The PDK used here is IHP SG13G2 with a modified .lib file: the timing, capacitance and power values were changed, while the .lef, .gds and wire RC files are unchanged. All results below are for the modified .lib, and differ from what the original PDK gives.

`config.mk`:
```
export PLATFORM = ihp-sg13g2
export DESIGN_NAME = h_alpha_ingest
export DESIGN_NICKNAME = d
export VERILOG_FILES = /design/src/rtl/h_alpha_ingest_pkg.sv /design/src/rtl/h_alpha_ingest_stream_frame_counter.sv /design/src/rtl/h_alpha_ingest.sv
export SDC_FILE = /design/constraint.sdc
export NUM_CORES = 1
export LEC_CHECK = 0
export BUFFER_PORTS_ARGS = -buffer_cell sg13g2_buf_4
export CORE_MARGIN = 30
export CORE_UTILIZATION = 35
export DETAILED_ROUTE_END_ITERATION = 7
export GPL_ROUTABILITY_DRIVEN = 0
export LIB_FILES = /design/modified/sg13g2_stdcell_typ_1p20V_25C.lib
export SLEW_MARGIN = 15
export SYNTH_ARGS = -nofsm -noshare
export SYNTH_HDL_FRONTEND = slang
export SYNTH_SLANG_ARGS = --single-unit
```
`constraint.sdc`:
```
create_clock -name clk -period 3.55 [get_ports clk]
set_input_delay 0.5325 -clock clk [delete_from_list [all_inputs] [get_ports clk]]
set_output_delay 0.5325 -clock clk [all_outputs]
set_load 0.01 [all_outputs]
```
`src/rtl/h_alpha_ingest_pkg.sv`:
```
// Shared defaults and FSM state encoding for the H-row / alpha-column frame ingest block.
package h_alpha_pkg;

    localparam int J_DEFAULT    = 14;
    localparam int I_DEFAULT    = 7;
    localparam int A_DEFAULT    = 2;
    localparam int ALPHA_BYTE_W = 8;

    typedef enum logic [2:0] {
        S_H      = 3'd0,
        S_A      = 3'd1,
        S_FULL   = 3'd2,
        S_HDRAIN = 3'd3,
        S_ADRAIN = 3'd4
    } state_t;

endpackage

```
`src/rtl/h_alpha_ingest_stream_frame_counter.sv`:
```
// Beat counter for one framed stream: tracks position in the frame, flags tlast
// arriving early or missing at the last slot, and signals when to drain.
module stream_frame_counter #(
    parameter  int N  = 7,
    localparam int CW = $clog2(N) + 1
) (
    input  logic          clk,
    input  logic          rst_n,
    input  logic          beat_i,
    input  logic          last_i,
    output logic [CW-1:0] cnt_o,
    output logic          done_o,
    output logic          len_err_o,
    output logic          drain_o
);

    logic [CW-1:0] cnt_q, cnt_d;
    logic          at_end;

    assign at_end    = (cnt_q == CW'(N - 1));
    assign done_o    = beat_i & last_i & at_end;
    // Early tlast and a missing tlast on the final slot are both length errors.
    assign len_err_o = beat_i & (last_i ^ at_end);
    assign drain_o   = beat_i & ~last_i & at_end;
    assign cnt_o     = cnt_q;

    always_comb begin
        cnt_d = cnt_q;
        if (beat_i) begin
            cnt_d = (last_i || at_end) ? '0 : cnt_q + 1'b1;
        end
    end

    always_ff @(posedge clk or negedge rst_n) begin
        if (!rst_n) begin
            cnt_q <= '0;
        end else begin
            cnt_q <= cnt_d;
        end
    end

endmodule

```
`src/rtl/h_alpha_ingest.sv`:
```
// Frame ingest endpoint: captures I H rows then A alpha columns, holds them for the
// decoder core behind a registered read port. Optional counters: H_ALPHA_INGEST_FRAME_CNT_EN.
module h_alpha_ingest
    import h_alpha_pkg::*;
#(
    parameter  int J       = J_DEFAULT,
    parameter  int I       = I_DEFAULT,
    parameter  int A       = A_DEFAULT,
    localparam int I_WIDTH = $clog2(I) + 1,
    localparam int A_WIDTH = $clog2(A) + 1
) (
    input  logic                      clk,
    input  logic                      rst_n,
    input  logic [J-1:0]              H_row,
    input  logic                      H_row_tvalid,
    input  logic                      H_row_tlast,
    input  logic [J*ALPHA_BYTE_W-1:0] alpha_u_col,
    input  logic                      alpha_u_col_tvalid,
    input  logic                      alpha_u_col_tlast,
    output logic                      frame_valid,
    input  logic                      frame_release,
    input  logic [I_WIDTH-1:0]        rd_addr,
    output logic [J-1:0]              rd_h_data,
    output logic [J*ALPHA_BYTE_W-1:0] rd_alpha_data,
    output logic                      h_len_err,
    output logic                      alpha_len_err,
    output logic                      ovf_err,
`ifdef H_ALPHA_INGEST_FRAME_CNT_EN
    output logic [15:0]               frame_cnt,
    output logic [7:0]                err_cnt,
`endif
    input  logic                      err_clr
);

    state_t state_q, state_d;

    logic [J-1:0]              h_mem_q [I];
    logic [J*ALPHA_BYTE_W-1:0] a_mem_q [A];

    logic               h_beat, a_beat;
    logic [I_WIDTH-1:0] h_cnt;
    logic [A_WIDTH-1:0] a_cnt;
    logic               h_done, h_len_evt, h_drain;
    logic               a_done, a_len_evt, a_drain;
    logic               h_err_set, a_err_set, ovf_set;
    logic               h_len_err_q, alpha_len_err_q, ovf_err_q;

    assign h_beat = H_row_tvalid && (state_q == S_H);
    assign a_beat = alpha_u_col_tvalid && (state_q == S_A);

    stream_frame_counter #(.N(I)) u_h_ctr (
        .clk       (clk),
        .rst_n     (rst_n),
        .beat_i    (h_beat),
        .last_i    (H_row_tlast),
        .cnt_o     (h_cnt),
        .done_o    (h_done),
        .len_err_o (h_len_evt),
        .drain_o   (h_drain)
    );

    stream_frame_counter #(.N(A)) u_a_ctr (
        .clk       (clk),
        .rst_n     (rst_n),
        .beat_i    (a_beat),
        .last_i    (alpha_u_col_tlast),
        .cnt_o     (a_cnt),
        .done_o    (a_done),
        .len_err_o (a_len_evt),
        .drain_o   (a_drain)
    );

    always_comb begin
        state_d   = state_q;
        h_err_set = 1'b0;
        a_err_set = 1'b0;
        ovf_set   = 1'b0;
        case (state_q)
            S_H: begin
                h_err_set = h_len_evt;
                a_err_set = alpha_u_col_tvalid;
                if (h_done)       state_d = S_A;
                else if (h_drain) state_d = S_HDRAIN;
            end
            S_HDRAIN: begin
                a_err_set = alpha_u_col_tvalid;
                if (H_row_tvalid && H_row_tlast) state_d = S_H;
            end
            S_A: begin
                a_err_set = a_len_evt;
                h_err_set = H_row_tvalid;
                // Any alpha framing error abandons the H rows captured for this frame.
                if (a_done)         state_d = S_FULL;
                else if (a_drain)   state_d = S_ADRAIN;
                else if (a_len_evt) state_d = S_H;
            end
            S_ADRAIN: begin
                h_err_set = H_row_tvalid;
                if (alpha_u_col_tvalid && alpha_u_col_tlast) state_d = S_H;
            end
            S_FULL: begin
                ovf_set = H_row_tvalid | alpha_u_col_tvalid;
                if (frame_release) state_d = S_H;
            end
            default: state_d = S_H;
        endcase
    end

    always_ff @(posedge clk or negedge rst_n) begin
        if (!rst_n) begin
            state_q         <= S_H;
            h_len_err_q     <= 1'b0;
            alpha_len_err_q <= 1'b0;
            ovf_err_q       <= 1'b0;
        end else begin
            state_q         <= state_d;
            // A new error in the same cycle as err_clr takes priority.
            h_len_err_q     <= (h_len_err_q & ~err_clr) | h_err_set;
            alpha_len_err_q <= (alpha_len_err_q & ~err_clr) | a_err_set;
            ovf_err_q       <= (ovf_err_q & ~err_clr) | ovf_set;
        end
    end

    always_ff @(posedge clk or negedge rst_n) begin
        if (!rst_n) begin
            for (int r = 0; r < I; r++) h_mem_q[r] <= '0;
            for (int c = 0; c < A; c++) a_mem_q[c] <= '0;
        end else begin
            if (h_beat) h_mem_q[h_cnt] <= H_row;
            if (a_beat) a_mem_q[a_cnt] <= alpha_u_col;
        end
    end

    always_ff @(posedge clk or negedge rst_n) begin
        if (!rst_n) begin
            rd_h_data     <= '0;
            rd_alpha_data <= '0;
        end else begin
            rd_h_data     <= (rd_addr < I_WIDTH'(I)) ? h_mem_q[rd_addr] : '0;
            rd_alpha_data <= (rd_addr < I_WIDTH'(A)) ? a_mem_q[rd_addr[A_WIDTH-1:0]] : '0;
        end
    end

    assign frame_valid   = (state_q == S_FULL);
    assign h_len_err     = h_len_err_q;
    assign alpha_len_err = alpha_len_err_q;
    assign ovf_err       = ovf_err_q;

`ifdef H_ALPHA_INGEST_FRAME_CNT_EN
    logic [15:0] frame_cnt_q;
    logic [7:0]  err_cnt_q;

    always_ff @(posedge clk or negedge rst_n) begin
        if (!rst_n) begin
            frame_cnt_q <= '0;
            err_cnt_q   <= '0;
        end else begin
            if (a_done) frame_cnt_q <= frame_cnt_q + 16'd1;
            if ((h_err_set || a_err_set || ovf_set) && (err_cnt_q != 8'hFF)) begin
                err_cnt_q <= err_cnt_q + 8'd1;
            end
        end
    end

    assign frame_cnt = frame_cnt_q;
    assign err_cnt   = err_cnt_q;
`endif

endmodule

```
`ihp-sg13g2_excerpts/config.mk`:
```
# From ihp-sg13g2/config.mk (excerpt)
# The design's config.mk overrides what is set with ?=.
export DONT_USE_CELLS += \
sg13g2_lgcp_1 \
sg13g2_sighold \
sg13g2_slgcp_1 \
sg13g2_dfrbp_2
export MIN_ROUTING_LAYER    ?= Metal2
export MAX_ROUTING_LAYER    ?= Metal5
```
`ihp-sg13g2_excerpts/tech.lef`:
```
# From ihp-sg13g2/lef/sg13g2_tech.lef (excerpt)
LAYER Metal1
  TYPE ROUTING ;
  DIRECTION HORIZONTAL ;
  PITCH 0.42 ;
  WIDTH 0.16 ;
END Metal1
LAYER Metal2
  TYPE ROUTING ;
  DIRECTION VERTICAL ;
  PITCH 0.48 ;
  WIDTH 0.20 ;
END Metal2
LAYER Metal3
  TYPE ROUTING ;
  DIRECTION HORIZONTAL ;
  PITCH 0.42 ;
  WIDTH 0.20 ;
END Metal3
LAYER Metal4
  TYPE ROUTING ;
  DIRECTION VERTICAL ;
  PITCH 0.48 ;
  WIDTH 0.20 ;
END Metal4
LAYER Metal5
  TYPE ROUTING ;
  DIRECTION HORIZONTAL ;
  PITCH 0.42 ;
  WIDTH 0.20 ;
END Metal5
# From ihp-sg13g2/lef/sg13g2_stdcell.lef (excerpt)
SITE CoreSite
  CLASS CORE ;
  SIZE 0.48 BY 3.78 ;
END CoreSite
```
`ihp-sg13g2_excerpts/setRC.tcl`:
```
# From ihp-sg13g2/setRC.tcl (excerpt)
# Resistance in kohm and capacitance in pF, per um of wire. Final timing uses extracted values instead.
set_layer_rc -layer Metal2 -resistance 2.53519E-03 -capacitance 1.69121E-04
set_layer_rc -layer Metal3 -resistance 1.54329E-03 -capacitance 1.82832E-04
set_layer_rc -layer Metal4 -resistance 6.31424E-04 -capacitance 1.66454E-04
set_layer_rc -layer Metal5 -resistance 6.84051E-04 -capacitance 8.57431E-05
set_wire_rc -signal -resistance 2.07259E-03 -capacitance 1.73072E-04
set_wire_rc -clock -resistance 2.48603E-03 -capacitance 1.44812E-04
```
`ihp-sg13g2_excerpts/modified/cells.lib`:
```
/* modified .lib (not the original values) */
/* An excerpt, not the whole library; the values are the modified ones that the flow read. Cells:
   for some kinds of gate, the type with the most instances after synthesis of the first run. It
   also covers part of the worst setup path after synthesis of the first run. Some of that path's
   arcs have their delay table, with only the index points near the path's slews and loads. Where
   several tables fit an arc's edges, the slowest sets its delay; tables that set no delay on this
   path are left out. The other tables are samples, cut to their first index points. Everything else
   is left out. */
/* /design/modified/sg13g2_stdcell_typ_1p20V_25C.lib (modified) */
library (sg13g2_stdcell_typ_1p20V_25C) {
  delay_model : table_lookup;
  capacitive_load_unit (1,pf);
  leakage_power_unit : "1pW";
  time_unit : "1ns";
  voltage_unit : "1V";
  input_threshold_pct_fall : 50;
  input_threshold_pct_rise : 50;
  nom_voltage : 1.2;
  output_threshold_pct_fall : 50;
  output_threshold_pct_rise : 50;
  slew_lower_threshold_pct_fall : 20;
  slew_lower_threshold_pct_rise : 20;
  slew_upper_threshold_pct_fall : 80;
  slew_upper_threshold_pct_rise : 80;
  power_lut_template (POWER_7x7ds1) {
    variable_1 : input_transition_time;
    variable_2 : total_output_net_capacitance;
  }
  lu_table_template (TIMING_DELAY_7x7ds1) {
    variable_1 : input_net_transition;
    variable_2 : total_output_net_capacitance;
  }
  power_lut_template (passive_POWER_7x1ds1) {
    variable_1 : input_transition_time;
  }
  cell (sg13g2_a21oi_1) {
    area : 9.072;
    cell_leakage_power : 49.2251;
    pin (Y) {
      direction : "output";
      function : "!((A1*A2)+B1)";
      timing () {
        related_pin : "B1";
        timing_sense : negative_unate;
        timing_type : combinational;
        when : "(A1 * !A2)";
        cell_fall (TIMING_DELAY_7x7ds1) {
          index_1 ("0.0186, 0.0966");
          index_2 ("0.001, 0.0234, 0.039");
          values ( \
            "0.0133567, 0.0446119, 0.065448", \
            "0.0264291, 0.0723138, 0.0949692" \
          );
        }
      }
      internal_power () {
        related_pin : "B1";
        rise_power (POWER_7x7ds1) {
          index_1 ("0.0186, 0.0966");
          index_2 ("0.001, 0.0234, 0.039");
          values ( \
            "0.0020284, 0.00243311, 0.00239577", \
            "0.00197463, 0.00220801, 0.00225145" \
          );
        }
      }
    }
    pin (A1) {
      direction : "input";
      capacitance : 0.00358656;
    }
    pin (A2) {
      direction : "input";
      capacitance : 0.00362889;
    }
    pin (B1) {
      direction : "input";
      capacitance : 0.00342517;
    }
  }
  cell (sg13g2_and4_1) {
    area : 14.5152;
    cell_leakage_power : 51.6491;
    pin (X) {
      direction : "output";
      function : "(A*B*C*D)";
      timing () {
        related_pin : "A";
        timing_sense : positive_unate;
        timing_type : combinational;
        cell_rise (TIMING_DELAY_7x7ds1) {
          index_1 ("0.0186, 0.0966, 0.174");
          index_2 ("0.001, 0.0234");
          values ( \
            "0.0796481, 0.137655", \
            "0.100702, 0.159189", \
            "0.117897, 0.177026" \
          );
        }
      }
    }
    pin (A) {
      direction : "input";
      capacitance : 0.00258305;
    }
    pin (B) {
      direction : "input";
      capacitance : 0.00272041;
    }
    pin (C) {
      direction : "input";
      capacitance : 0.0027154;
    }
    pin (D) {
      direction : "input";
      capacitance : 0.00272407;
    }
  }
  cell (sg13g2_buf_1) {
    area : 7.2576;
    cell_leakage_power : 41.9205;
    pin (X) {
      direction : "output";
      function : "A";
    }
    pin (A) {
      direction : "input";
      capacitance : 0.00224076;
    }
  }
  cell (sg13g2_buf_2) {
    area : 9.072;
    pin (X) {
      direction : "output";
      function : "A";
      timing () {
        related_pin : "A";
        timing_sense : positive_unate;
        timing_type : combinational;
        cell_rise (TIMING_DELAY_7x7ds1) {
          index_1 ("0.0186, 0.0966, 0.174");
          index_2 ("0.0468, 0.078, 0.1296");
          values ( \
            "0.147656, 0.198861, 0.283044", \
            "0.192726, 0.243875, 0.327999", \
            "0.222802, 0.274029, 0.358258" \
          );
        }
      }
    }
    pin (A) {
      direction : "input";
      capacitance : 0.00259307;
    }
  }
  cell (sg13g2_dfrbpq_1) {
    area : 48.9888;
    cell_leakage_power : 250.153;
    pin (Q) {
      direction : "output";
      function : "IQ";
      timing () {
        related_pin : "CLK";
        timing_sense : non_unate;
        timing_type : rising_edge;
        cell_rise (TIMING_DELAY_7x7ds1) {
          index_1 ("0.0186, 0.0966, 0.174");
          index_2 ("0.001, 0.0234");
          values ( \
            "0.159438, 0.225987", \
            "0.197761, 0.264896", \
            "0.223943, 0.290955" \
          );
        }
      }
    }
    pin (CLK) {
      direction : "input";
      capacitance : 0.0026312;
      internal_power () {
        rise_power (passive_POWER_7x1ds1) {
          index_1 ("0.0186, 0.0966");
          values ( \
            "0.00618621, 0.00596988" \
          );
        }
      }
    }
    pin (D) {
      direction : "input";
      capacitance : 0.00134864;
    }
    pin (RESET_B) {
      direction : "input";
      capacitance : 0.00483233;
    }
    ff (IQ,IQN) {
      clear : "RESET_B'";
      clocked_on : "CLK";
      next_state : "D";
    }
  }
  cell (sg13g2_inv_1) {
    area : 5.4432;
    cell_leakage_power : 39.062;
    pin (Y) {
      direction : "output";
      function : "!(A)";
      timing () {
        related_pin : "A";
        timing_sense : negative_unate;
        timing_type : combinational;
        cell_rise (TIMING_DELAY_7x7ds1) {
          index_1 ("0.0186, 0.0966");
          index_2 ("0.001, 0.0234, 0.039");
          values ( \
            "0.0127501, 0.0526361, 0.0794449", \
            "0.0246967, 0.078975, 0.106852" \
          );
        }
      }
    }
    pin (A) {
      direction : "input";
      capacitance : 0.00306817;
    }
  }
  cell (sg13g2_mux2_1) {
    area : 18.144;
    cell_leakage_power : 184.754;
    pin (X) {
      direction : "output";
      function : "(!S*A0)+(S*A1)";
      internal_power () {
        related_pin : "S";
        rise_power (POWER_7x7ds1) {
          index_1 ("0.0186, 0.0966");
          index_2 ("0.001, 0.0234, 0.039");
          values ( \
            "0.00707988, 0.00737675, 0.0073982", \
            "0.00700864, 0.00729045, 0.007336" \
          );
        }
      }
    }
    pin (A0) {
      direction : "input";
      capacitance : 0.00322544;
    }
    pin (A1) {
      direction : "input";
      capacitance : 0.00334615;
    }
    pin (S) {
      direction : "input";
      capacitance : 0.00585836;
    }
  }
  cell (sg13g2_mux4_1) {
    area : 38.1024;
    pin (X) {
      direction : "output";
      function : "(A0*(!S0*!S1))+(A1*(S0*!S1))+(A2*(!S0*S1))+(A3*(S0*S1))";
      timing () {
        related_pin : "S0";
        timing_sense : negative_unate;
        timing_type : combinational;
        when : "(A2 * !A3 * S1)";
        cell_fall (TIMING_DELAY_7x7ds1) {
          index_1 ("0.174, 0.3294");
          index_2 ("0.001, 0.0234");
          values ( \
            "0.233716, 0.30636", \
            "0.267163, 0.339635" \
          );
        }
      }
    }
    pin (A0) {
      direction : "input";
      capacitance : 0.00322758;
    }
    pin (A1) {
      direction : "input";
      capacitance : 0.0032013;
    }
    pin (A2) {
      direction : "input";
      capacitance : 0.00322602;
    }
    pin (A3) {
      direction : "input";
      capacitance : 0.00329766;
    }
    pin (S0) {
      direction : "input";
      capacitance : 0.00956858;
    }
    pin (S1) {
      direction : "input";
      capacitance : 0.00582094;
    }
  }
  cell (sg13g2_nand2_1) {
    area : 7.2576;
    cell_leakage_power : 44.6851;
    pin (Y) {
      direction : "output";
      function : "!(A*B)";
      timing () {
        related_pin : "A";
        timing_sense : negative_unate;
        timing_type : combinational;
        cell_rise (TIMING_DELAY_7x7ds1) {
          index_1 ("0.0186, 0.0966");
          index_2 ("0.001, 0.0234");
          values ( \
            "0.0222636, 0.0851231", \
            "0.0428315, 0.126923" \
          );
        }
      }
    }
    pin (A) {
      direction : "input";
      capacitance : 0.0026262;
    }
    pin (B) {
      direction : "input";
      capacitance : 0.00271009;
    }
  }
  cell (sg13g2_nor2b_1) {
    area : 9.072;
    cell_leakage_power : 49.498;
    pin (Y) {
      direction : "output";
      function : "!(A+!B_N)";
      timing () {
        related_pin : "A";
        timing_sense : negative_unate;
        timing_type : combinational;
        cell_rise (TIMING_DELAY_7x7ds1) {
          index_1 ("0.0186, 0.0966, 0.174");
          index_2 ("0.001, 0.0234, 0.039");
          values ( \
            "0.0335559, 0.159684, 0.245343", \
            "0.0553414, 0.193192, 0.278961", \
            "0.0670855, 0.224962, 0.312084" \
          );
        }
      }
    }
    pin (A) {
      direction : "input";
      capacitance : 0.00350818;
    }
    pin (B_N) {
      direction : "input";
      capacitance : 0.00271912;
    }
  }
  cell (sg13g2_o21ai_1) {
    area : 9.072;
    cell_leakage_power : 82.316;
    pin (Y) {
      direction : "output";
      function : "!((A1+A2)*B1)";
      timing () {
        related_pin : "A2";
        timing_sense : negative_unate;
        timing_type : combinational;
        cell_rise (TIMING_DELAY_7x7ds1) {
          index_1 ("0.0186, 0.0966");
          index_2 ("0.001, 0.0234");
          values ( \
            "0.0374296, 0.138473", \
            "0.0562543, 0.161275" \
          );
        }
      }
    }
    pin (A1) {
      direction : "input";
      capacitance : 0.00424815;
    }
    pin (A2) {
      direction : "input";
      capacitance : 0.00420916;
    }
    pin (B1) {
      direction : "input";
      capacitance : 0.00404413;
    }
  }
  cell (sg13g2_or2_1) {
    area : 9.072;
    cell_leakage_power : 41.3622;
    pin (X) {
      direction : "output";
      function : "(A+B)";
      timing () {
        related_pin : "A";
        timing_sense : positive_unate;
        timing_type : combinational;
        cell_rise (TIMING_DELAY_7x7ds1) {
          index_1 ("0.0186, 0.0966");
          index_2 ("0.001, 0.0234");
          values ( \
            "0.0343837, 0.074628", \
            "0.0570535, 0.0976171" \
          );
        }
      }
    }
    pin (A) {
      direction : "input";
      capacitance : 0.00293781;
    }
    pin (B) {
      direction : "input";
      capacitance : 0.00273357;
    }
  }
  cell (sg13g2_xnor2_1) {
    area : 14.5152;
    cell_leakage_power : 79.8545;
    pin (Y) {
      direction : "output";
      function : "!(A^B)";
      timing () {
        related_pin : "A";
        timing_sense : non_unate;
        timing_type : combinational;
        cell_rise (TIMING_DELAY_7x7ds1) {
          index_1 ("0.0186, 0.0966");
          index_2 ("0.001, 0.0234");
          values ( \
            "0.0456927, 0.156589", \
            "0.0688278, 0.18361" \
          );
        }
      }
    }
    pin (A) {
      direction : "input";
      capacitance : 0.0059591;
    }
    pin (B) {
      direction : "input";
      capacitance : 0.00539361;
    }
  }
}
```
Results with the modified .lib:
Cells and area after synthesis of the first run, for the excerpt's cell types
Cells by type
  dfrbpq_1: number 460, area of all instances 22534.8 um2
  mux2_1: number 337, area of all instances 6114.5 um2
  a21oi_1: number 129, area of all instances 1170.3 um2
  nand2_1: number 119, area of all instances 863.7 um2
  buf_1: number 57, area of all instances 413.7 um2
  o21ai_1: number 25, area of all instances 226.8 um2
  buf_2: number 19, area of all instances 172.4 um2
  mux4_1: number 14, area of all instances 533.4 um2
  inv_1: number 8, area of all instances 43.5 um2
  nor2b_1: number 7, area of all instances 63.5 um2
  or2_1: number 5, area of all instances 45.4 um2
  xnor2_1: number 3, area of all instances 43.5 um2
  and4_1: number 1, area of all instances 14.5 um2
  types not in the excerpt (18): number 203, area of all instances 2544.9 um2
  total: number 1387, area of all instances 34785.0 um2

Slew, load and delay along the worst setup path after synthesis of the first run
Ideal clock, no wire load.
Start of the path
  kind: input to register
  arrival at the input port: 0.5325 ns
Arc by arc
  buf_2: pins A -> X, edges rise -> rise, slew at the input 0.0000 ns, output load 0.0624 pF, cell delay 0.1625 ns
  buf_2: pins A -> X, edges rise -> rise, slew at the input 0.1586 ns, output load 0.1140 pF, cell delay 0.3268 ns
  mux4_1: pins S0 -> X, edges rise -> fall, slew at the input 0.2812 ns, output load 0.0040 pF, cell delay 0.2664 ns
  o21ai_1: pins A2 -> Y, edges fall -> rise, slew at the input 0.0414 ns, output load 0.0035 pF, cell delay 0.0544 ns
  a21oi_1: pins B1 -> Y, edges rise -> fall, slew at the input 0.0533 ns, output load 0.0014 pF, cell delay 0.0198 ns
End of the path
  data arrival time: 1.3624 ns
  required time: 3.4246 ns
  slack: 2.0622 ns

Results with the modified .lib:
==> summary.txt, run 1 <==
die area = 140800 sq um
kind of end point of the critical path = flop
Root Driver = buf_16
WP data required = 3.82 ns
largest net degree at the start of global routing = 17
Slew @ Worst Pin = 0.5937 ns
Slew Limit Fails = 0
failing checks = fanout limit
# rows = 83
average routed wire per standard cell = 37.63 um
number of port buffers = 267
share of layout cells above drive strength 1 = 0.1989
xor/xnor share of the synthesized area = 0.001669
CTS Sinks = 460
vias in the first global route = 12862
post-synthesis simple-gate area fraction = 0.06572
gr ovfl total = 0
Initial Utilization = 0.3521
WS Path Type = reg -> reg
I/O pin cnt = 268
yosys warns = 1
initial antenna violation count = 0
CP max stage delay = 0.31 ns
Pleak = 2302 nW
commonest cells after routing, fill and taps aside = dfrbpq_1 (460), mux2_1 (337), buf_4 (268)
status = finished, violations left
hold slack = 0.2701 ns
first-pass GRT wire length = 101.3 mm
crit path cell chain = nor2_1 -> and4_1 -> buf_2 -> buf_1 -> buf_1 -> mux2_1
crit path buf inv count = 3
Placeable Area = 98790 sq um
mean area per synthesized cell = 25.08 sq um
Final Hold Fails = 0
fillers = 5523
hold depth = 2
leading cell type in the layout, fill and taps excluded = dfrbpq_1
final setup margin = 1.646 ns
Die Y = 375.3 um
Net Count, Synth = 1525
final worst path period share = 0.5363
Synth cell types = 31
Vias = 11681
Iteration-0 DRC Markers = 470
Max Fclk = 0.5253 GHz
hold_buf cts = 0
register area share after synthesis = 0.6478
clk slew on worst S/H paths = 0.03 ns
WL final = 68.48 mm
crit path launch type = flop
PwrDens = 227.6 nW/um^2
Post-CTS Setup Bufs = 0
Worst VDD drop = 6.333 mV
Post-CTS Resized = 0
RSZ-0062 raised after global routing = no
Max FO, Critical Path = 8
total CTS buffers = 75
clock insertion delay at the later pin of the skew report = 0.40 ns
Clock Skews = 0.01206 ns
Post-Synthesis Cells = 1387
CP max stage cell = buf_1
Rel. slew slack = 0.7632
most used cell, CP = buf_1
Placed Area = 38580 sq um
max-fanout violation count = 1
Final nets = 1953
critical path depth = 6
Total GRT Usage = 0.06283
Final Util = 0.4278
Yosys reg bits = 460
Detail Route Antenna Nets = 0
Max-Cap Viols = 0
Worst Hold Class = reg -> reg
area of the multi-input gates = 10640 sq um
Worst Path Arrival = 2.18 ns
TNS Setup = 0 ns
delay-heaviest family, CP = buffers and inverters
main combinational cell family by area after synthesis = multiplexers
n_diodes = 0
Design Area, Final = 42270 sq um
Die W = 375.3 um
TAP cells = 0
post-synthesis cell area = 34790 sq um
FF/Latch Area = 22530 sq um
HPWL after detailed placement = 52.57 mm
Detailed Routing Iterations Pass 1 = 4
H-tree levels = 4
DR vias/cell = 6.418
pre-CTS setup slack = 1.446 ns
Finish-stage setup viols = 0
Remaining DRCs = 0
post-synthesis compound-gate area fraction = 0.04724
clk buf depth = 3
R2R cell count = 6
Area Overhead vs Synth = 21.51%
Tmin final = 1.904 ns
mux contribution to synthesized area = 0.1911
CTS tree = built
[metal layers]
layer	GRT usage	wire, um
Metal2	0.1542	37080
Metal3	0.1020	30430
Metal4	0.00005899	962
Metal5	0	0
[path summary, 6_finish.rpt]
check / slack [ns] / end / start
min in group asynchronous: 0.59 / rd_alpha_data[41] / rst_n
max: 1.65 / a_mem_q[47] / state_q[2]
max reg2reg: 1.65 / a_mem_q[47] / state_q[2]
max in group asynchronous: 2.01 / a_mem_q[89] / rst_n
min: 0.27 / ovf_err / ovf_err
min reg2reg: 0.27 / ovf_err / ovf_err
[cells in the mapped netlist]
master | count | area, sq um
buf_4 | 17 | 246.8
dfrbpq_1 | 460 | 22530
nor4_1 | 2 | 21.77
a21o_1 | 2 | 25.40
inv_1 | 8 | 43.55
nor2b_1 | 7 | 63.50
a22oi_1 | 19 | 206.1
mux2_1 | 337 | 6115
xnor2_1 | 3 | 43.55
xor2_1 | 1 | 14.52
nor3_1 | 1 | 9.072
a21oi_1 | 129 | 1170
nor2_1 | 5 | 36.29
and4_1 | 1 | 14.52
mux4_1 | 14 | 533.4
and2_1 | 1 | 9.072
buf_8 | 14 | 330.2
nor2b_2 | 1 | 12.70
nand2b_1 | 117 | 1061
or2_1 | 5 | 45.36
nand3b_1 | 1 | 12.70
buf_2 | 19 | 172.4
buf_1 | 57 | 413.7
or3_1 | 2 | 25.40
nor4_2 | 1 | 21.77
nand3_1 | 5 | 45.36
a221oi_1 | 1 | 14.52
o21ai_1 | 25 | 226.8
buf_16 | 9 | 408.2
nand2_1 | 119 | 863.7
nand4_1 | 4 | 43.55
[area by class of cell]
cell class	instances	area share
clock buffer	81	0.08693
timing repair buffer	467	0.1270
inverter	8	0.001030
sequential	460	0.5332
clock inverter	1	0.0002576
multi-input combinational	803	0.2516
[metrics by stage]
stage	total power [mW]	std cells
final	9.618	1820
after CTS	9.705	1820
after global routing	10.05	1820
after global placement	6.064	1738
after floorplan	5.670	1387
after detailed placement	6.116	1738
[worst reg2reg max path: stages, from the launching register on]
cell	delay [ns]
dfrbpq_1	0.24
nor2_1	0.19
and4_1	0.30
buf_2	0.27
buf_1	0.31
buf_1	0.30
mux2_1	0.19
[report_power, final]
part           switching [mW]  total (mW)  internal (mW)
sequential              0.336        5.00           4.66
clock                    1.55        3.54           1.99
combinational           0.501        1.08          0.579
[cell families (layout without fill, tap and decap cells)]
logic type                count (synthesis)  count (layout)
xor gates and xnor gates                  4               4
and+or+nand+nor                         272             272
DFF                                     460             460
buffers and inverters                   124             557
AOI/OAI and AO/OA                       176             176
muxes                                   351             351
[state kept, by name, summed over array words and instances (netlist names), 2 cells and up]
signal         count
state_q            3
u_h_ctr.cnt_o      4
u_a_ctr.cnt_o      2
rd_alpha_data    112
h_mem_q           98
rd_h_data         14
a_mem_q          224
(Power assumes the default switching activity.)
==> run 2: changes to the inputs <==
--- a/config.mk
+++ b/config.mk
@@ -5,6 +5,7 @@
 export SDC_FILE = /design/constraint.sdc
 export NUM_CORES = 1
 export LEC_CHECK = 0
+export ABC_AREA = 1
 export BUFFER_PORTS_ARGS = -buffer_cell sg13g2_buf_4
 export CORE_MARGIN = 30
 export CORE_UTILIZATION = 35
==> constraint.sdc (replaced) <==
create_clock -name clk -period 1.7 [get_ports clk]
set_input_delay 0.255 -clock clk [delete_from_list [all_inputs] [get_ports clk]]
set_output_delay 0.255 -clock clk [all_outputs]
set_load 0.01 [all_outputs]
Results with the modified .lib:
==> summary.txt, run 2 <==
Metal4 WL = 1.185 mm (+23%)
Vias = 15266 (+31%)
design internal power = 16.66 mW (+130%)
WL final = 76.95 mm (+12%)
RSZ-0062 raised after global routing = no
Detailed Routing Iterations Pass 1 = 5 (+1)
Area Overhead vs Synth = 29.82%
max reg flops = 224 (unchanged)
average routed wire per standard cell = 29.84 um (-21%)
Slew @ Worst Pin = 0.4877 ns (-0.1060 ns)
clock insertion delay at the later pin of the skew report = 0.40 ns (about the same)
Initial Utilization = 0.3533 (+0.001164)
Total GRT Usage = 0.07011 (+0.007284)
PwrDens = 519.3 nW/um^2 (+130%)
register area share after synthesis = 0.6437 (-0.004108)
total CTS buffers = 75 (unchanged)
Worst VDD drop = 20.36 mV (+220%)
Rel. slew slack = 0.8055 (+0.04226)
CTS tree = built
share of power burned in registers = 0.517 (-0.002)
Slew Limit Fails = 0 (unchanged)
Placed Cells = 2386 (+37%)
Tmin final = 1.519 ns (-0.3845 ns)
Clock Skews = 0.01497 ns (+0.002908 ns)
CTS Sinks = 460 (unchanged)
Final Util = 0.4586 (+0.03080)
number of port buffers = 267 (unchanged)
Final nets = 2712 (+39%)
clock power share = 0.313 (-0.055)
n_diodes = 0 (unchanged)
failing checks = fanout limit
final worst path period share = 0.8937 (+0.3574)
TAP cells = 0 (unchanged)
crit path launch type = flop
Worst Path Arrival = 1.78 ns (-0.40 ns)
status = finished, violations left
Yosys reg bits = 460 (unchanged)
vias in the first global route = 16037 (+25%)
I/O pin cnt = 268 (unchanged)
fillers = 5622 (+1.8%)
Net Count, Synth = 2084 (+37%)
Psw = 6.939 mW (+190%)
Synth area leader = dfrbpq_1
Die Y = 376.3 um (+0.27%)
R2R cell count = 10 (+4)
biggest registers after layout = a_mem_q (224), rd_alpha_data (112), h_mem_q (98)
largest cells by area after synthesis = dfrbpq_1 (64%), nand2_1 (9.4%), a21oi_1 (6.9%)
WP data required = 1.96 ns (-1.86 ns)
WS Path Type = reg -> reg
DR vias/cell = 5.919 (-7.8%)
first-pass GRT wire length = 115.6 mm (+14%)
Root Driver = buf_16
Metal3 routed WL = 34.61 mm (+14%)
min-delay src = alpha_u_col[38]
kind of end point of the critical path = flop
clk slew on worst S/H paths = 0.03 ns (about the same)
Logic pwr share = 0.170 (+0.058)
Post-Synthesis Cells = 1946 (+40%)
mean area per synthesized cell = 17.99 sq um (-28%)
Metal2 wire length = 41.12 mm (+11%)
share of layout cells above drive strength 1 = 0.1714 (-0.02752)
Hold EP = a_mem_q[150]
post-synthesis cell area = 35010 sq um (+0.64%)
leading cell type in the layout, fill and taps excluded = dfrbpq_1
Final Hold Fails = 0 (unchanged)
largest net degree at the start of global routing = 17 (unchanged)
r2r setup slk = 0.18 ns (-1.47 ns)
r2r startpoint = state_q[2]
synth cell count leaders = dfrbpq_1 (460), nand2_1 (453), a21oi_1 (267)
max-fanout violation count = 1 (unchanged)
Net Sw Frac = 0.2940 (+0.04539)
gr ovfl total = 0 (unchanged)
Placeable Area = 99090 sq um (+0.30%)
Iteration-0 DRC Markers = 650 (+38%)
Detail Route Antenna Nets = 0 (unchanged)
Max FO, Critical Path = 8 (unchanged)
die area = 141600 sq um (+0.53%)
# rows = 83 (unchanged)
most common cell in the synthesized netlist = dfrbpq_1
hold depth = 3 (+1)
R2R Path End = a_mem_q[177]
clk buf depth = 3 (unchanged)
Synth cell types = 24 (-23%)
commonest cells after routing, fill and taps aside = dfrbpq_1 (460), nand2_1 (453), buf_4 (287)
Remaining DRCs = 0 (unchanged)
HPWL after detailed placement = 58.99 mm (+12%)
H-tree levels = 4 (unchanged)
Synth top area share = 0.6437 (-0.004108)
Finish-stage setup viols = 0 (unchanged)
Pleak = 2164 nW (-6.0%)
Max-Cap Viols = 0 (unchanged)
hold slack = 0.04527 ns (-0.2249 ns)
Worst Hold Class = in -> reg
Biggest register = a_mem_q
yosys warns = 1 (unchanged)
Primary FF master, synth = dfrbpq_1
initial antenna violation count = 0 (unchanged)
Die W = 376.3 um (+0.27%)
Power Total = 23.60 mW (+150%)
Final Non-Filler Cells = 2579 (+42%)
Max Fclk = 0.6582 GHz (+25%)
## run 2: cell count changes after synthesis, sizes merged, moves of 13 or more
cell	before	now
nand2	119	453
mux2	337	5
o21ai	25	229
inv	8	182
a21oi	129	267
nor2	5	142
nand2b	117	2
a22oi	19	3
nor3	1	17
mux4	14	0
a221oi	1	14
buf	116	129
## run 2: kinds of logic after synthesis
kind of cell | share of synthesized area
flops | 0.6437
mux | 0.002591
buf+inv | 0.07769
simple gates | 0.1407
compound gates | 0.1353
## run 2: what timing repair did
| item | CTS | global route |
|---|---|---|
| setup buffers | 0 | 0 |
| hold buffers | 105 | 6 |
| endpoints found under the setup margin | 0 | 3 |
| gates resized for setup | 0 | 2 |
| endpoints found under the hold margin | 190 | 9 |
## run 2: worst max-delay path, stage by stage, from the launching register on
cell,delay [ns]
dfrbpq_1,0.20
inv_1,0.05
nand3_1,0.15
nor2_2,0.14
inv_1,0.05
nor3_2,0.16
buf_16,0.16
buf_1,0.18
buf_2,0.20
nor2_1,0.06
a21oi_1,0.04
## run 2: how the worst max path moves through the flow
| stage | slack (ns) | startpoint | endpoint |
|---|---|---|---|
| CTS | 0.13 | state_q[2] | a_mem_q[120] |
| detailed placement | -0.05 | rd_addr[1] | rd_alpha_data[33] |
| finish | 0.18 | state_q[2] | a_mem_q[177] |
| global placement | -0.05 | rd_addr[1] | rd_alpha_data[41] |
| global route | 0.05 | state_q[2] | a_mem_q[177] |
| floorplan | 0.56 | state_q[0] | a_mem_q[165] |
## run 2: layout make-up
type / count / area, sq um / share of cell area
sequential: 460 / 22530 / 0.4958
inverter: 182 / 990.7 / 0.02180
clock buffer: 81 / 3674 / 0.08084
multi-input combinational: 1175 / 9752 / 0.2146
clock inverter: 1 / 10.89 / 0.0002395
timing repair buffer: 680 / 8484 / 0.1867
## run 2: per-stage QoR
step	setup slack, ns	TNS (ns)	cell area [sq um]
final	0.1808	0	45450
after global routing	0.05467	0	45450
after CTS	0.1255	0	45350
after detailed placement	-0.05166	-0.2886	39950
after global placement	-0.05454	-0.5512	39930
after floorplan	0.5626	0	35010
## run 2: power by group through the flow
stage	logic, mW	registers [mW]	clock network (mW)
2_1_floorplan	2.59	11.9	0
4_1_cts	4.02	12.2	7.54
3_5_place_dp	3.89	12.2	0
3_3_place_gp	3.70	12.2	0
6_report	4.01	12.2	7.39
5_1_grt	4.60	12.5	7.91
## run 2: routing by layer
layer	track usage	part of all wire	vias to the layer above
Metal1	-	-	7930
Metal2	0.1698	0.53	7096
Metal3	0.1154	0.45	232
Metal4	0.0003235	0.015	8
Metal5	0	0.00042	-
==> run 3: changes to the inputs <==
--- a/config.mk
+++ b/config.mk
@@ -7,11 +7,12 @@
 export LEC_CHECK = 0
 export ABC_AREA = 1
 export BUFFER_PORTS_ARGS = -buffer_cell sg13g2_buf_4
-export CORE_MARGIN = 30
+export CORE_MARGIN = 18
 export CORE_UTILIZATION = 35
 export DETAILED_ROUTE_END_ITERATION = 7
 export GPL_ROUTABILITY_DRIVEN = 0
 export LIB_FILES = /design/modified/sg13g2_stdcell_typ_1p20V_25C.lib
+export PLACE_DENSITY = 0.58
 export SLEW_MARGIN = 15
 export SYNTH_ARGS = -nofsm -noshare
 export SYNTH_HDL_FRONTEND = slang
Results with the modified .lib:
==> summary.txt, run 3 (same netlist as run 2, synthesis figures left out) <==
status = finished, violations left
failing checks = fanout limit
die area = 124100 sq um (-12%)
gr ovfl total = 0 (unchanged)
Post-CTS Resized = 0 (unchanged)
clock insertion delay at the later pin of the skew report = 0.39 ns (about the same)
share of layout cells above drive strength 1 = 0.1672 (-0.004202)
WS Path Type = reg -> reg
Final Hold Fails = 0 (unchanged)
Final nets = 2717 (+0.18%)
max reg flops = 224 (unchanged)
RSZ-0062 raised after global routing = no
clk buf depth = 3 (unchanged)
Detail Route Antenna Nets = 0 (unchanged)
WL final = 73.69 mm (-4.2%)
Die W = 352.3 um (-6.4%)
clk slew on worst S/H paths = 0.03 ns (about the same)
Finish-stage setup viols = 0 (unchanged)
Tmin final = 1.567 ns (+0.04779 ns)
Remaining DRCs = 0 (unchanged)
kind of end point of the critical path = flop
Pleak = 2165 nW (about the same)
H-tree levels = 4 (unchanged)
Vias = 15025 (-1.6%)
TNS Setup = 0 ns (unchanged)
initial antenna violation count = 0 (unchanged)
Area Overhead vs Synth = 29.11%
first-pass GRT wire length = 112.2 mm (-2.9%)
HPWL after detailed placement = 55.72 mm (-5.6%)
pre-CTS setup slack = 0.1500 ns (+0.2016 ns)
n_diodes = 0 (unchanged)
number of port buffers = 267 (unchanged)
largest net degree at the start of global routing = 17 (unchanged)
Root Driver = buf_16
r2r startpoint = state_q[0]
final setup margin = 0.1330 ns (-0.04779 ns)
Max FO, Critical Path = 8 (unchanged)
R2R cell count = 8 (-2)
commonest cells after routing, fill and taps aside = dfrbpq_1 (460), nand2_1 (453), buf_4 (281)
Slew @ Worst Pin = 0.3245 ns (-0.1632 ns)
Worst Hold Class = in -> reg
hold depth = 3 (unchanged)
Max-Cap Viols = 0 (unchanged)
Die Y = 352.3 um (-6.4%)
biggest registers after layout = a_mem_q (224), rd_alpha_data (112), h_mem_q (98)
Slew Limit Fails = 0 (unchanged)
Worst Path Arrival = 1.84 ns (+0.06 ns)
CTS Sinks = 460 (unchanged)
average routed wire per standard cell = 28.52 um (-4.4%)
Power Total = 23.55 mW (-0.23%)
CTS tree = built
I/O pin cnt = 268 (unchanged)
PwrDens = 521.0 nW/um^2 (+0.31%)
final worst path period share = 0.9218 (+0.02811)
TAP cells = 0 (unchanged)
r2r setup slk = 0.13 ns (-0.05 ns)
Worst VDD drop = 10.10 mV (-50%)
Iteration-0 DRC Markers = 579 (-11%)
WP data required = 1.97 ns (about the same)
DR vias/cell = 5.815 (-1.8%)
Detailed Routing Iterations Pass 1 = 5 (unchanged)
total CTS buffers = 75 (unchanged)
Rel. slew slack = 0.8706 (+0.06508)
max-fanout violation count = 1 (unchanged)
Clock Skews = 0.01489 ns (-0.00007160 ns)
crit path launch type = flop
Biggest register = a_mem_q
Initial Utilization = 0.3533 (unchanged)
Placeable Area = 99090 sq um (unchanged)
R2R Path End = a_mem_q[70]
# rows = 83 (unchanged)
Hold EP = a_mem_q[155]
min-delay src = alpha_u_col[43]
vias in the first global route = 16285 (+1.5%)
leading cell type in the layout, fill and taps excluded = dfrbpq_1
Total GRT Usage = 0.07729 (+0.007180)
Max Fclk = 0.6382 GHz (-3.0%)
Final Util = 0.4561 (-0.002509)
## run 3: cell types whose count changed in the layout (fill, tap and decap cells not counted), sizes merged
cell,before,now
dlygate4sd3,111,102
buf,650,664
## run 3: repair_timing
item / in CTS / in global routing
hold buffers: 85 / 17
setup buffers: 0 / 0
hold endpoints to repair: 143 / 31
## run 3: cell type report
cell class	count	area, sq um
Fill cell	5678	53890
Sequential cell	460	22530
Multi-Input combinational cell	1175	9752
Timing Repair Buffer	685	8236
Clock buffer	81	3674
Inverter	182	990.7
Clock inverter	1	10.89
## run 3: critical path, stage by stage (launching register included)
cell      delay, ns
dfrbpq_1       0.26
nand3_1        0.18
nor2_2         0.15
nand2_1        0.22
buf_4          0.20
buf_4          0.13
buf_1          0.19
nand2_1        0.10
o21ai_1        0.04
## run 3: power breakdown
part / internal, mW / total, mW / switching, mW
clock network: 4.15 / 7.41 / 3.26
logic: 1.48 / 3.92 / 2.44
registers: 11.0 / 12.2 / 1.21
total: 16.6 / 23.5 / 6.91
## run 3: worst max path at each step
stage               slack [ns]           endpoint       start
finish                    0.13        a_mem_q[70]  state_q[0]
global placement          0.22       a_mem_q[128]  state_q[0]
detailed placement        0.15  rd_alpha_data[59]  rd_addr[0]
floorplan                 0.56       a_mem_q[165]  state_q[0]
CTS                       0.17       a_mem_q[118]  state_q[2]
global route              0.02       a_mem_q[116]  state_q[2]
## run 3: layer usage
layer / share of wire / global-route usage / wire, um / vias up
Metal2: 0.46 / 0.1580 / 33620 / 6977
Metal1: - / - / - / 7921
Metal4: 0.0087 / 0 / 640 / 0
Metal3: 0.54 / 0.1510 / 39430 / 127
Metal5: 0 / 0 / 0 / -
## run 3: per-stage QoR
step                      hold slack (ns)  cells  area [sq um]
after detailed placement           0.2648   2400         39850
after global routing             0.002606   2584         45200
after floorplan                    0.2514   1946         35010
after CTS                      0.00006781   2567         44920
final                             0.03449   2584         45200
after global placement             0.2595   2396         39820
